==> config.mk <==
export PLATFORM = ihp-sg13g2
export DESIGN_NAME = pc_fetch_unit
export DESIGN_NICKNAME = d
export VERILOG_FILES = /design/src/rtl/pc_fetch_unit_pkg.sv /design/src/rtl/pc_fetch_unit_ras_stack.sv /design/src/rtl/pc_fetch_unit.sv
export SDC_FILE = /design/constraint.sdc
export NUM_CORES = 1
export LEC_CHECK = 0
export BUFFER_PORTS_ARGS = -buffer_cell sg13g2_buf_2
export CORE_MARGIN = 22
export CORE_UTILIZATION = 40
export CTS_CLUSTER_DIAMETER = 120
export DETAILED_ROUTE_END_ITERATION = 8
export PLACE_DENSITY_LB_ADDON = 0.3
export SLEW_MARGIN = 0
export SYNTH_ARGS = -nofsm -noshare
export SYNTH_HDL_FRONTEND = slang
export SYNTH_SLANG_ARGS = --single-unit
==> constraint.sdc <==
create_clock -name clk -period 4.3 [get_ports clk]
set_input_delay 0.645 -clock clk [delete_from_list [all_inputs] [get_ports clk]]
set_output_delay 0.645 -clock clk [all_outputs]
set_load 0.01 [all_outputs]
==> src/rtl/pc_fetch_unit_pkg.sv <==
// rtl/pc_fetch_unit_pkg.sv - shared types and constants for the fetch stage and control unit
package pc_fetch_unit_pkg;

  localparam int         PC_W_DEFAULT     = 8;
  localparam logic [7:0] RESET_PC_DEFAULT = 8'h00;

  typedef enum logic {
    ST_FETCH = 1'b0,
    ST_EXEC  = 1'b1
  } state_t;

  // Command encoding in ascending priority; the control unit uses the same order.
  typedef enum logic [2:0] {
    CMD_NONE   = 3'd0,
    CMD_BRANCH = 3'd1,
    CMD_JUMP   = 3'd2,
    CMD_CALL   = 3'd3,
    CMD_RET    = 3'd4
  } cmd_t;

  // Pick the single winning command when several are raised together.
  function automatic cmd_t cmd_decode(input logic ret_en, input logic call_en,
                                      input logic jump_en, input logic br_en);
    if (ret_en)       return CMD_RET;
    else if (call_en) return CMD_CALL;
    else if (jump_en) return CMD_JUMP;
    else if (br_en)   return CMD_BRANCH;
    else              return CMD_NONE;
  endfunction

  // True when more than one command line is raised at once.
  function automatic logic cmd_conflict(input logic ret_en, input logic call_en,
                                        input logic jump_en, input logic br_en);
    logic [2:0] n;
    n = {2'b00, ret_en} + {2'b00, call_en} + {2'b00, jump_en} + {2'b00, br_en};
    return (n > 3'd1);
  endfunction

endpackage

==> src/rtl/pc_fetch_unit_ras_stack.sv <==
// rtl/pc_fetch_unit_ras_stack.sv - circular return-address LIFO with overwrite-oldest on full
module pc_fetch_unit_ras_stack #(
  parameter int DEPTH = 4,
  parameter int W     = 8
) (
  input  logic         clk,
  input  logic         rst_n,
  input  logic         push,
  input  logic         pop,
  input  logic [W-1:0] push_data,
  output logic [W-1:0] pop_data,
  output logic         full,
  output logic         empty
);

  localparam int PTR_W = $clog2(DEPTH);

  logic [W-1:0]     mem [DEPTH];
  logic [PTR_W-1:0] wr_ptr;
  logic [PTR_W:0]   count;
  logic [PTR_W-1:0] top_idx;

  assign top_idx  = wr_ptr - PTR_W'(1);
  assign full     = (count == (PTR_W+1)'(DEPTH));
  assign empty    = (count == '0);
  assign pop_data = empty ? '0 : mem[top_idx];

  // Pointer and occupancy; when full the write pointer sits on the oldest entry.
  always_ff @(posedge clk or negedge rst_n) begin
    if (!rst_n) begin
      wr_ptr <= '0;
      count  <= '0;
    end else if (pop) begin
      if (!empty) begin
        wr_ptr <= top_idx;
        count  <= count - 1'b1;
      end
    end else if (push) begin
      wr_ptr <= wr_ptr + PTR_W'(1);
      if (!full) count <= count + 1'b1;
    end
  end

  // Entry storage; contents need no reset since count gates every read.
  always_ff @(posedge clk) begin
    if (push && !pop) mem[wr_ptr] <= push_data;
  end

endmodule

==> src/rtl/pc_fetch_unit.sv <==
// rtl/pc_fetch_unit.sv - program counter, instruction fetch handshake and branch resolution
module pc_fetch_unit
  import pc_fetch_unit_pkg::*;
#(
  parameter int              PC_W      = PC_W_DEFAULT,
  parameter int              RAS_DEPTH = 4,
  parameter logic [PC_W-1:0] RESET_PC  = PC_W'(RESET_PC_DEFAULT)
) (
  input  logic            clk,
  input  logic            rst_n,
  output logic            imem_req,
  input  logic            imem_ack,
  input  logic [7:0]      imem_rdata,
  output logic [7:0]      instr,
  output logic            instr_valid,
  input  logic            exec_done,
  input  logic            br_en,
  input  logic            alu_zero,
  input  logic [7:0]      br_offset,
  input  logic            jump_en,
  input  logic            call_en,
  input  logic            ret_en,
  input  logic [PC_W-1:0] jump_target,
  output logic [PC_W-1:0] pc,
  output logic            ras_overflow,
  output logic            ras_underflow,
  output logic            cmd_error
);

  state_t          state_q, state_d;
  cmd_t            cmd;
  logic            fetch_fire, exec_fire;
  logic [PC_W-1:0] pc_q, pc_d, pc_plus1, off_ext, br_target;
  logic            ras_push, ras_pop, ras_full, ras_empty;
  logic [PC_W-1:0] ras_pop_data;

  // An ack only counts against an outstanding request, so a stray ack in EXEC is dropped.
  assign fetch_fire = (state_q == ST_FETCH) && imem_req && imem_ack;
  assign exec_fire  = (state_q == ST_EXEC) && exec_done;
  assign cmd        = cmd_decode(ret_en, call_en, jump_en, br_en);

  assign pc_plus1  = pc_q + PC_W'(1);
  assign off_ext   = PC_W'($signed(br_offset));
  assign br_target = pc_plus1 + off_ext;

  assign ras_push = exec_fire && (cmd == CMD_CALL);
  assign ras_pop  = exec_fire && (cmd == CMD_RET);

  pc_fetch_unit_ras_stack #(
    .DEPTH (RAS_DEPTH),
    .W     (PC_W)
  ) u_ras_stack (
    .clk       (clk),
    .rst_n     (rst_n),
    .push      (ras_push),
    .pop       (ras_pop),
    .push_data (pc_plus1),
    .pop_data  (ras_pop_data),
    .full      (ras_full),
    .empty     (ras_empty)
  );

  // Resolve the next PC from the winning command.
  always_comb begin
    pc_d = pc_plus1;
    unique case (cmd)
      CMD_RET:    pc_d = ras_empty ? pc_plus1 : ras_pop_data;
      CMD_CALL:   pc_d = jump_target;
      CMD_JUMP:   pc_d = jump_target;
      CMD_BRANCH: pc_d = alu_zero ? br_target : pc_plus1;
      default:    pc_d = pc_plus1;
    endcase
  end

  // FSM state register.
  always_ff @(posedge clk or negedge rst_n) begin
    if (!rst_n) state_q <= ST_FETCH;
    else        state_q <= state_d;
  end

  // FSM next-state: fetch until acked, then hold until execution completes.
  always_comb begin
    state_d = state_q;
    unique case (state_q)
      ST_FETCH: if (fetch_fire) state_d = ST_EXEC;
      ST_EXEC:  if (exec_done)  state_d = ST_FETCH;
      default:  state_d = ST_FETCH;
    endcase
  end

  // Datapath registers: request, captured instruction, pc and sticky error flags.
  always_ff @(posedge clk or negedge rst_n) begin
    if (!rst_n) begin
      imem_req      <= 1'b0;
      instr         <= 8'h00;
      instr_valid   <= 1'b0;
      pc_q          <= RESET_PC;
      ras_overflow  <= 1'b0;
      ras_underflow <= 1'b0;
      cmd_error     <= 1'b0;
    end else begin
      imem_req <= (state_d == ST_FETCH);
      if (fetch_fire) begin
        instr       <= imem_rdata;
        instr_valid <= 1'b1;
      end
      if (exec_fire) begin
        instr_valid <= 1'b0;
        pc_q        <= pc_d;
        if (ras_push && ras_full)  ras_overflow  <= 1'b1;
        if (ras_pop && ras_empty)  ras_underflow <= 1'b1;
        if (cmd_conflict(ret_en, call_en, jump_en, br_en)) cmd_error <= 1'b1;
      end
    end
  end

  assign pc = pc_q;

endmodule

==> metrics.yaml, run 1 <==
status:
  status: "finished, violations left"
  violations: "fanout limit"
detailed_routing:
  num_vias: 2934
  drtIter0Drc: 156
  drc: 0
  wirelength_um: 12200
  antenna_left: 0
  drt-pass1-iter-count: 4
  wire_per_inst_um: 25.4
  vias_per_cell: 6.13
synth:
  yosys_warnings: 1
  avgSynthCellArea_um2: 16.9
  ys_seq_area_frac: 0.464
  netlist_area_um2: 6230
  ys_ff_latch: 59
  syn_inst: 368
  synth_cell_types: 35
worst_setup_path:
  worst-path-buf-inv: 1
  arrival_ns: 2.22
  worstPathRequired_ns: 4.50
  cp-start-kind: "register"
  cp-end-kind: "register"
  slowest_delay_ns: 0.39
  crit_chain: "buf_1 > a21oi_2 > a221oi_1 > a21oi_1 > nor3_2 > o21ai_1 > or2_2 > a221oi_1 > a21oi_1"
  critPathSlowestCell: "a221oi_1"
  crit_type: "register to register"
  crit_fanout: 7
  critical_path.top_delay_family: "compound AO/OA/AOI/OAI gates"
clock_network:
  cts_setup_buffers: 0
  cts.sinks: 59
  clkLatencyLatePin_ns: 0.33
  cts_inserted_buffers: 17
  cts-root-buf: "buf_4"
  cts_buffer_depth: 2
  clk_pin_slew_worst_paths_ns: 0.03
  htreeDepth: 4
  tritoncts: "done"
  cts.hold.buffers_added: 0
  cts_resized: 0
floorplanning:
  tapCellCount: 0
  io_pins: 54
  die_area_um2: 28500
  fp.dieH_um: 169
  core_area_um2: 15000
  start_util: 0.414
  floorplan.rows: 32
  die-width_um: 169
power:
  power.density_nw_per_um2: 324
  p_leak_uw: 0.523
  peakVddDrop_v: 0.00681
  p_total_uw: 2350
placed_design:
  gp_congestion: 0.523
  portBuffers: 53
  dp_hpwl_um: 9620
  pre_cts_slack_ns: 2.00
global_route:
  grt_pass1_vias: 2963
  grt_first_pass_wirelength_um: 19200
  antenna_found_initial: 0
  grt-ovfl-total: 0
  grt_max_degree: 17
  globalRouteTotalUtil: 0.0598
worst_hold_path:
  min_path_type: "register to register"
timing:
  setup_violations: 0
  final_hold_viol_count: 0
  timing.final.ws_setup_ns: 2.28
  finalMaxSlewViolations: 0
  drv_fanout: 1
  finalSetupTns_ns: 0
  period_minus_slack_ns: 2.02
  skew_ns: 0.00555
  slew_headroom: 0.770
  worstMarginPinSlew_ns: 0.577
  clock.fmax_mhz: 495
  rsz0062_at_grt: "false"
  min_period_over_period: 0.469
final_layout:
  antenna_cells_inserted: 0
  nNetsFinal: 509
  syn_to_final_growth_pct: 16.6
  drive_gt1_frac: 0.157
flow_run:
  max_cap_viol_count: 0
registers in the layout (all words and copies together), names as in the netlist:
name / cells
ras_underflow: 1
u_ras_stack.mem: 32
ras_overflow: 1
state_q: 1
cmd_error: 1
u_ras_stack.count: 3
pc: 8
u_ras_stack.wr_ptr: 2
imem_req: 1
instr: 8
instr_valid: 1
kinds of logic (layout without fill, tap and decap cells):
| group | count (synthesis) | after routing | synth area share |
|---|---|---|---|
| xor gates and xnor gates | 15 | 15 | 0.0349 |
| AOI/OAI and AO/OA | 100 | 100 | 0.164 |
| and+or+nand+nor | 124 | 124 | 0.168 |
| DFF | 59 | 59 | 0.464 |
| buffers and inverters | 45 | 125 | 0.0658 |
| muxes | 24 | 24 | 0.102 |
| other | 1 | 32 | 0.00116 |
final timing paths:
path	start	end	slack [ns]	cells after the start
worst max-delay path	pc[2]	pc[6]	2.28	9
worst min-delay path	ras_underflow	ras_underflow	0.28	2
worst max register to register	pc[2]	pc[6]	2.28	9
worst min register to register	ras_underflow	ras_underflow	0.28	2
max in group asynchronous	rst_n	pc[6]	3.20	3
min in group asynchronous	rst_n	u_ras_stack.count[2]	0.54	1
per-layer routing:
layer,wire [um],track usage
Metal2,6930,0.158
Metal3,5120,0.0889
Metal4,141,0
Metal5,3,0
worst reg2reg max path, stage delays in order (launching register included):
cell and delay [ns]:
dfrbpq_1 0.23, buf_1 0.18, a21oi_2 0.08, a221oi_1 0.39, a21oi_1 0.20, nor3_2 0.27, o21ai_1 0.18, or2_2 0.17
a221oi_1 0.14, a21oi_1 0.06
layout make-up:
class	count	area, um2
Fill cell	884	7770
Multi-Input combinational cell	263	2920
Sequential cell	59	2890
Timing Repair Buffer	78	662
Clock buffer	17	392
Tie cell	32	232
Inverter	25	136
Clock inverter	5	27.2
synth_stat cells:
cell      count  area, um2
or2_1         3       27.2
nor2b_1       2       18.1
buf_2         1       9.07
o21ai_1      33        299
xor2_1        2       29.0
and2_1        3       27.2
buf_1        12       87.1
and4_1        1       14.5
or3_1         1       12.7
buf_16        1       45.4
a22oi_1       7       75.9
nor2_1       38        276
or2_2         1       10.9
nand3b_1      2       25.4
nand2_1      41        298
buf_4         1       14.5
tiehi         1       7.26
buf_8         5        118
nand3_1       8       72.6
xnor2_1      13        189
a21oi_1      40        363
dfrbpq_1     59       2890
a21o_1        4       50.8
nor3_1        9       81.6
mux2_1       14        254
inv_1        25        136
nor4_1        2       21.8
a221oi_1     15        218
nand2b_1      4       36.3
nor3_2        2       32.7
mux4_1       10        381
and3_1        4       50.8
nand4_1       2       21.8
a21oi_2       1       14.5
nor4_2        1       21.8
metrics by stage:
stage	utilization	cells	instance area (um2)	hold slack, ns
detailed placement	0.455	457	6840	0.278
finish	0.483	479	7260	0.284
CTS	0.483	479	7260	0.287
floorplan	-	399	6460	0.262
global placement	0.455	457	6840	0.274
global route	0.483	479	7260	0.309
where the power goes:
| part | total, uW | switching, uW | internal, uW |
|---|---|---|---|
| Sequential | 1180 | 114 | 1060 |
| Combinational | 732 | 380 | 352 |
| Clock | 441 | 158 | 283 |
| Total | 2350 | 651 | 1700 |
layout by cell type, fill, tap and decap left out, drive strengths merged, types with 2 or more instances in the layout:
cell type and instances:
nand4 2, nor2 38, dfrbpq 59, nor2b 2, nand3b 2, mux4 10, nor4 3, o21ai 33
and3 4, xnor2 13, buf 95, mux2 14, or2 4, inv 30, and2 3, a221oi 15
a21o 4, nand2 41, xor2 2, a22oi 7, nand3 8, tiehi 32, nor3 11, nand2b 4
a21oi 41
(Power assumes the default switching activity.)
==> run 2, diff against run 1 <==
--- a/config.mk
+++ b/config.mk
@@ -5,6 +5,7 @@
 export SDC_FILE = /design/constraint.sdc
 export NUM_CORES = 1
 export LEC_CHECK = 0
+export ABC_AREA = 1
 export BUFFER_PORTS_ARGS = -buffer_cell sg13g2_buf_2
 export CORE_MARGIN = 22
 export CORE_UTILIZATION = 40
==> constraint.sdc (replaced) <==
create_clock -name clk -period 1.7 [get_ports clk]
set_input_delay 0.255 -clock clk [delete_from_list [all_inputs] [get_ports clk]]
set_output_delay 0.255 -clock clk [all_outputs]
set_load 0.01 [all_outputs]
==> metrics.yaml, run 2 <==
final_layout:
  nNetsFinal: 512
  syn_to_final_growth_pct: 25.9
  final_cell_mix: "57 x dfrbpq_1, 56 x buf_2, 50 x a21oi_1"
  final_cell_area_um2: 6910
  drive_gt1_frac: 0.201
  layout_commonest_cell: "dfrbpq_1"
  fillers: 744
  antenna_cells_inserted: 0
  largest_reg_flops: 32
  top_register: "u_ras_stack.mem"
  layoutNonFillerInstCount: 482
worst_setup_path:
  cpMostUsedCell: "nand2_2"
  critical_path.top_delay_family: "simple AND/OR/NAND/NOR gates"
  critPathSlowestCell: "dfrbpq_2"
  r2r.worst_path.cells: 16
  cp-start-kind: "register"
  crit_type: "register to register"
  worstPathRequired_ns: 1.91
  cp-end-kind: "register"
  crit_chain: "nand3_1 > buf_4 > nand3b_1 > buf_4 > nor2_2 > inv_2 > nand2_2 > xnor2_1 > nand2_2 > nand2_2 > nand2_2 > nand3_1 > nand2_2 > o21ai_1 > nand2_1 > a21oi_2"
  slowest_delay_ns: 0.20
  worst-path-buf-inv: 3
  arrival_ns: 1.77
  worst-path-stages: 16
  crit_fanout: 7
placed_design:
  dp_hpwl_um: 9170
  gp_congestion: 0.560
  portBuffers: 53
  pre_cts_slack_ns: -0.0559
  placed_cells: 449
  postPlaceCellArea_um2: 6360
detailed_routing:
  num_vias: 2818
  wirelength_um: 11600
  wire_per_inst_um: 24.1
  vias_per_cell: 5.85
  antenna_left: 0
  drt-pass1-iter-count: 4
  drc: 0
  drtIter0Drc: 151
global_route:
  antenna_found_initial: 0
  grt_pass1_vias: 2828
  grt_max_degree: 17
  grt-ovfl-total: 0
  globalRouteTotalUtil: 0.0622
  grt_first_pass_wirelength_um: 18000
synth:
  yosys_warnings: 1
  synth_top_cell_by_area: "dfrbpq_1"
  avgSynthCellArea_um2: 16.0
  synth.area.top_cells: "dfrbpq_1 53%, a21oi_1 8.4%, nor2_1 6.4%"
  synth-simple-area-share: 0.176
  synth_xor_area_frac: 0.0476
  synth_common_cells: "59 x dfrbpq_1, 51 x a21oi_1, 48 x nor2_1"
  synth_compound_gate_area_share: 0.175
  ys_seq_area_frac: 0.527
  netlist_area_um2: 5490
  synth_comb_area_leader: "simple AND/OR/NAND/NOR gates"
  synth_top_area_frac: 0.527
  yosysMostFrequentCell: "dfrbpq_1"
  syn_inst: 342
  synth_cell_types: 26
  ys_ff_latch: 59
  yosys-mux-area-fraction: 0.0265
  ys_dominant_reg_cell: "dfrbpq_1"
power:
  peakVddDrop_v: 0.0167
  p_leak_uw: 0.435
  p_total_uw: 6020
  power.density_nw_per_um2: 871
status:
  violations: "fanout limit"
  status: "finished, violations left"
timing:
  period_minus_slack_ns: 1.56
  rsz0062_at_grt: "true"
  skew_ns: 0.00494
  setup_violations: 0
  finalMaxSlewViolations: 0
  drv_fanout: 1
  min_period_over_period: 0.918
  final_hold_viol_count: 0
  finalSetupTns_ns: 0
  slew_headroom: 0.851
  clock.fmax_mhz: 641
  worstMarginPinSlew_ns: 0.373
  timing.final.ws_setup_ns: 0.139
floorplanning:
  core_area_um2: 13200
  tapCellCount: 0
  die-width_um: 161
  die_area_um2: 26000
  io_pins: 54
  start_util: 0.415
  floorplan.rows: 30
  fp.dieH_um: 161
clock_network:
  cts_buffer_depth: 2
  clkLatencyLatePin_ns: 0.33
  cts-root-buf: "buf_4"
  htreeDepth: 4
  tritoncts: "done"
  cts.sinks: 59
  clk_pin_slew_worst_paths_ns: 0.03
  cts_inserted_buffers: 17
worst_hold_path:
  holdPathStages: 2
  min_path_type: "input pin to register"
flow_run:
  max_cap_viol_count: 0
-- run 2: final cells by class --
class / instances / area, um2 / area share
Multi-Input combinational cell: 241 / 2360 / 0.342
Tie cell: 32 / 232 / 0.0336
Clock inverter: 5 / 27.2 / 0.00394
Clock buffer: 17 / 392 / 0.0568
Inverter: 34 / 187 / 0.0271
Sequential cell: 59 / 2890 / 0.419
Timing Repair Buffer: 94 / 815 / 0.118
-- run 2: worst paths after layout --
kind / startpoint / end / slack, ns
worst max-delay path: pc[0] / pc[7] / 0.14
max in group asynchronous: rst_n / u_ras_stack.count[1] / 1.13
worst min register to register: ras_overflow / ras_overflow / 0.28
worst min-delay path: exec_done / state_q / 0.11
worst max register to register: pc[0] / pc[7] / 0.14
min in group asynchronous: rst_n / pc[0] / 0.16
-- run 2: where the power goes --
part	switching, uW	internal, uW
clock network	398	716
logic	1100	821
registers	233	2740
total	1740	4280
-- run 2: repair_timing --
| action | in CTS | in global routing |
|---|---|---|
| setup buffers | 3 | 8 |
| resized for setup | 0 | 9 |
| hold buffers | 0 | 0 |
| endpoints found under the setup margin | 1 | 1 |
| pin swaps | 1 | 11 |
| cloned | 0 | 0 |
-- run 2: routing by layer --
layer / vias up / wire [um] / global-route usage
Metal2: 1270 / 5760 / 0.152
Metal1: 1461 / - / -
Metal4: 0 / 593 / 0.00211
Metal5: - / 0 / 0
Metal3: 87 / 5250 / 0.101
-- run 2: logic make-up (layout without fill, tap and decap cells) --
family / Yosys count / in the layout
AND/OR/NAND/NOR: 117 / 117
AO/OA/AOI/OAI: 98 / 98
flip-flops: 59 / 59
buffers and inverters: 41 / 150
XOR/XNOR: 18 / 18
multiplexers: 8 / 8
other: 1 / 32
-- run 2: stage by stage --
stage / hold WS (ns) / utilization
2_1_floorplan: 0.268 / -
6_report: 0.113 / 0.522
4_1_cts: 0.100 / 0.515
3_5_place_dp: 0.276 / 0.481
3_3_place_gp: 0.273 / 0.481
5_1_grt: 0.0960 / 0.522
-- run 2: worst register-to-register path: stages (launching register included) --
cell	delay, ns
dfrbpq_2	0.20
nand3_1	0.08
buf_4	0.10
nand3b_1	0.10
buf_4	0.10
nor2_2	0.07
inv_2	0.05
nand2_2	0.08
xnor2_1	0.14
nand2_2	0.08
nand2_2	0.04
nand2_2	0.06
nand3_1	0.05
nand2_2	0.06
o21ai_1	0.10
nand2_1	0.07
a21oi_2	0.06
==> run 3, diff against run 2 <==
--- a/config.mk
+++ b/config.mk
@@ -8,7 +8,7 @@
 export ABC_AREA = 1
 export BUFFER_PORTS_ARGS = -buffer_cell sg13g2_buf_2
 export CORE_MARGIN = 22
-export CORE_UTILIZATION = 40
+export CORE_UTILIZATION = 51
 export CTS_CLUSTER_DIAMETER = 120
 export DETAILED_ROUTE_END_ITERATION = 8
 export PLACE_DENSITY_LB_ADDON = 0.3
==> metrics.yaml, run 3 (same netlist as run 2, synthesis figures left out) <==
floorplanning:
  die_area_um2: 21800
  tapCellCount: 0
  die-width_um: 148
  start_util: 0.521
  core_area_um2: 10500
  floorplan.rows: 27
  fp.dieH_um: 148
  io_pins: 54
final_layout:
  final_cell_area_um2: 6890
  antenna_cells_inserted: 0
  multi_input_area_um2: 2360
  syn_to_final_growth_pct: 25.5
  final_cell_mix: "57 x dfrbpq_1, 56 x buf_2, 50 x a21oi_1"
  drive_gt1_frac: 0.195
  top_register: "u_ras_stack.mem"
  layout_commonest_cell: "dfrbpq_1"
  largest_reg_flops: 32
  nNetsFinal: 513
  fillers: 525
  seq_area_um2: 2890
worst_hold_path:
  hold_path.startpoint: "exec_done"
  min_path_type: "input pin to register"
  hold_end: "state_q"
  holdPathStages: 2
power:
  peakVddDrop_v: 0.00940
  power.density_nw_per_um2: 873
  p_leak_uw: 0.271
global_route:
  grt_max_degree: 17
  globalRouteTotalUtil: 0.0698
  grt_pass1_vias: 2733
  grt_first_pass_wirelength_um: 16800
  antenna_found_initial: 0
  grt-ovfl-total: 0
timing:
  worstMarginPinSlew_ns: 0.368
  finalSetupTns_ns: 0
  period_minus_slack_ns: 1.66
  min_period_over_period: 0.974
  setup_violations: 0
  finalMaxSlewViolations: 0
  skew_ns: 0.00568
  slew_headroom: 0.853
  drv_fanout: 1
  rsz0062_at_grt: "true"
  clock.fmax_mhz: 604
  final_hold_viol_count: 0
worst_setup_path:
  crit_type: "register to register"
  cpMostUsedCell: "nand2_2"
  crit_chain: "nand3_1 > buf_1 > xnor2_1 > xnor2_1 > nand3_1 > nand2_2 > nand2_2 > nand2_2 > nand2_1 > nand2_2 > nand2_2 > a21oi_2 > nor3_2 > nor2b_1 > nand2_1 > a21oi_2"
  r2r_setup_slack_ns: 0.04
  cp-end-kind: "register"
  worstReg2RegEnd: "pc[7]"
  critPathSlowestCell: "dfrbpq_2"
  r2r.worst_path.cells: 16
  worstPathRequired_ns: 1.91
  cp-start-kind: "register"
  slowest_delay_ns: 0.20
  arrival_ns: 1.87
  crit_fanout: 4
  r2r_start: "pc[1]"
detailed_routing:
  wire_per_inst_um: 22.5
  drt-pass1-iter-count: 4
  vias_per_cell: 5.72
  wirelength_um: 10900
  antenna_left: 0
  num_vias: 2765
  drtIter0Drc: 155
  drc: 0
flow_run:
  max_cap_viol_count: 0
placed_design:
  portBuffers: 53
  gp_congestion: 0.514
  dp_hpwl_um: 8520
  postPlaceCellArea_um2: 6320
status:
  status: "finished, violations left"
  violations: "fanout limit"
clock_network:
  cts_inserted_buffers: 17
  htreeDepth: 4
  cts_buffer_depth: 2
  cts-root-buf: "buf_4"
  cts.hold.buffers_added: 0
  tritoncts: "done"
  cts.sinks: 59
  clk_pin_slew_worst_paths_ns: 0.03
  clkLatencyLatePin_ns: 0.33
-- run 3: changes by cell type in the layout (fill, tap and decap cells not counted), sizes merged --
cell	previous run	this run
buf	111	112
-- run 3: worst max-delay path by stage --
stage            end  startpoint  slack [ns]  cells past startpoint
2_1_floorplan  pc[7]       pc[0]       0.006                     17
3_3_place_gp   pc[7]       pc[1]        0.04                     15
3_5_place_dp   pc[7]       pc[1]       -0.09                     14
4_1_cts        pc[7]       pc[1]        0.02                     16
5_1_grt        pc[5]       pc[1]       -0.07                     15
6_report       pc[7]       pc[1]        0.04                     16
-- run 3: what timing repair did --
item / 4_1_cts / 5_1_grt
pin swaps: 1 / 10
gates resized for setup: 0 / 9
setup endpoints to repair: 1 / 1
setup buffers: 4 / 11
-- run 3: report_power, final --
group	switching (uW)	internal (uW)	total, uW
Combinational	1080	830	1910
Clock	397	717	1110
Sequential	240	2740	2980
-- run 3: worst max-delay path, delay by kind of cell (launching register included) --
family,cells,cell delay (ns)
buf+inv,1,0.10
flops,1,0.20
compound gates,2,0.15
xor+xnor,2,0.24
simple gates,11,0.83
-- run 3: cell type report --
class	count	share of cell area
timing repair buffer	95	0.116
sequential	59	0.420
clock buffer	17	0.0569
clock inverter	5	0.00395
tie	32	0.0337
inverter	34	0.0271
multi-input combinational	241	0.342
-- run 3: metrics by stage --
stage               hold WS (ns)  total power, uW  cells  setup WS (ns)  utilization
floorplan                  0.268             4150    373        0.00616            -
global placement           0.275             4670    446         0.0375        0.600
detailed placement         0.276             4740    446        -0.0879        0.600
CTS                       0.0914             5910    472         0.0188        0.643
global route              0.0772             6350    483        -0.0706        0.654
finish                     0.107             6010    483         0.0436        0.654
-- run 3: per-layer routing --
layer	global-route usage	wire [um]	vias to the layer above	share of wire
Metal2	0.180	5540	1225	0.51
Metal3	0.106	4690	73	0.43
Metal1	-	-	1463	-
Metal5	0	36	-	0.0033
Metal4	0.00171	598	4	0.055
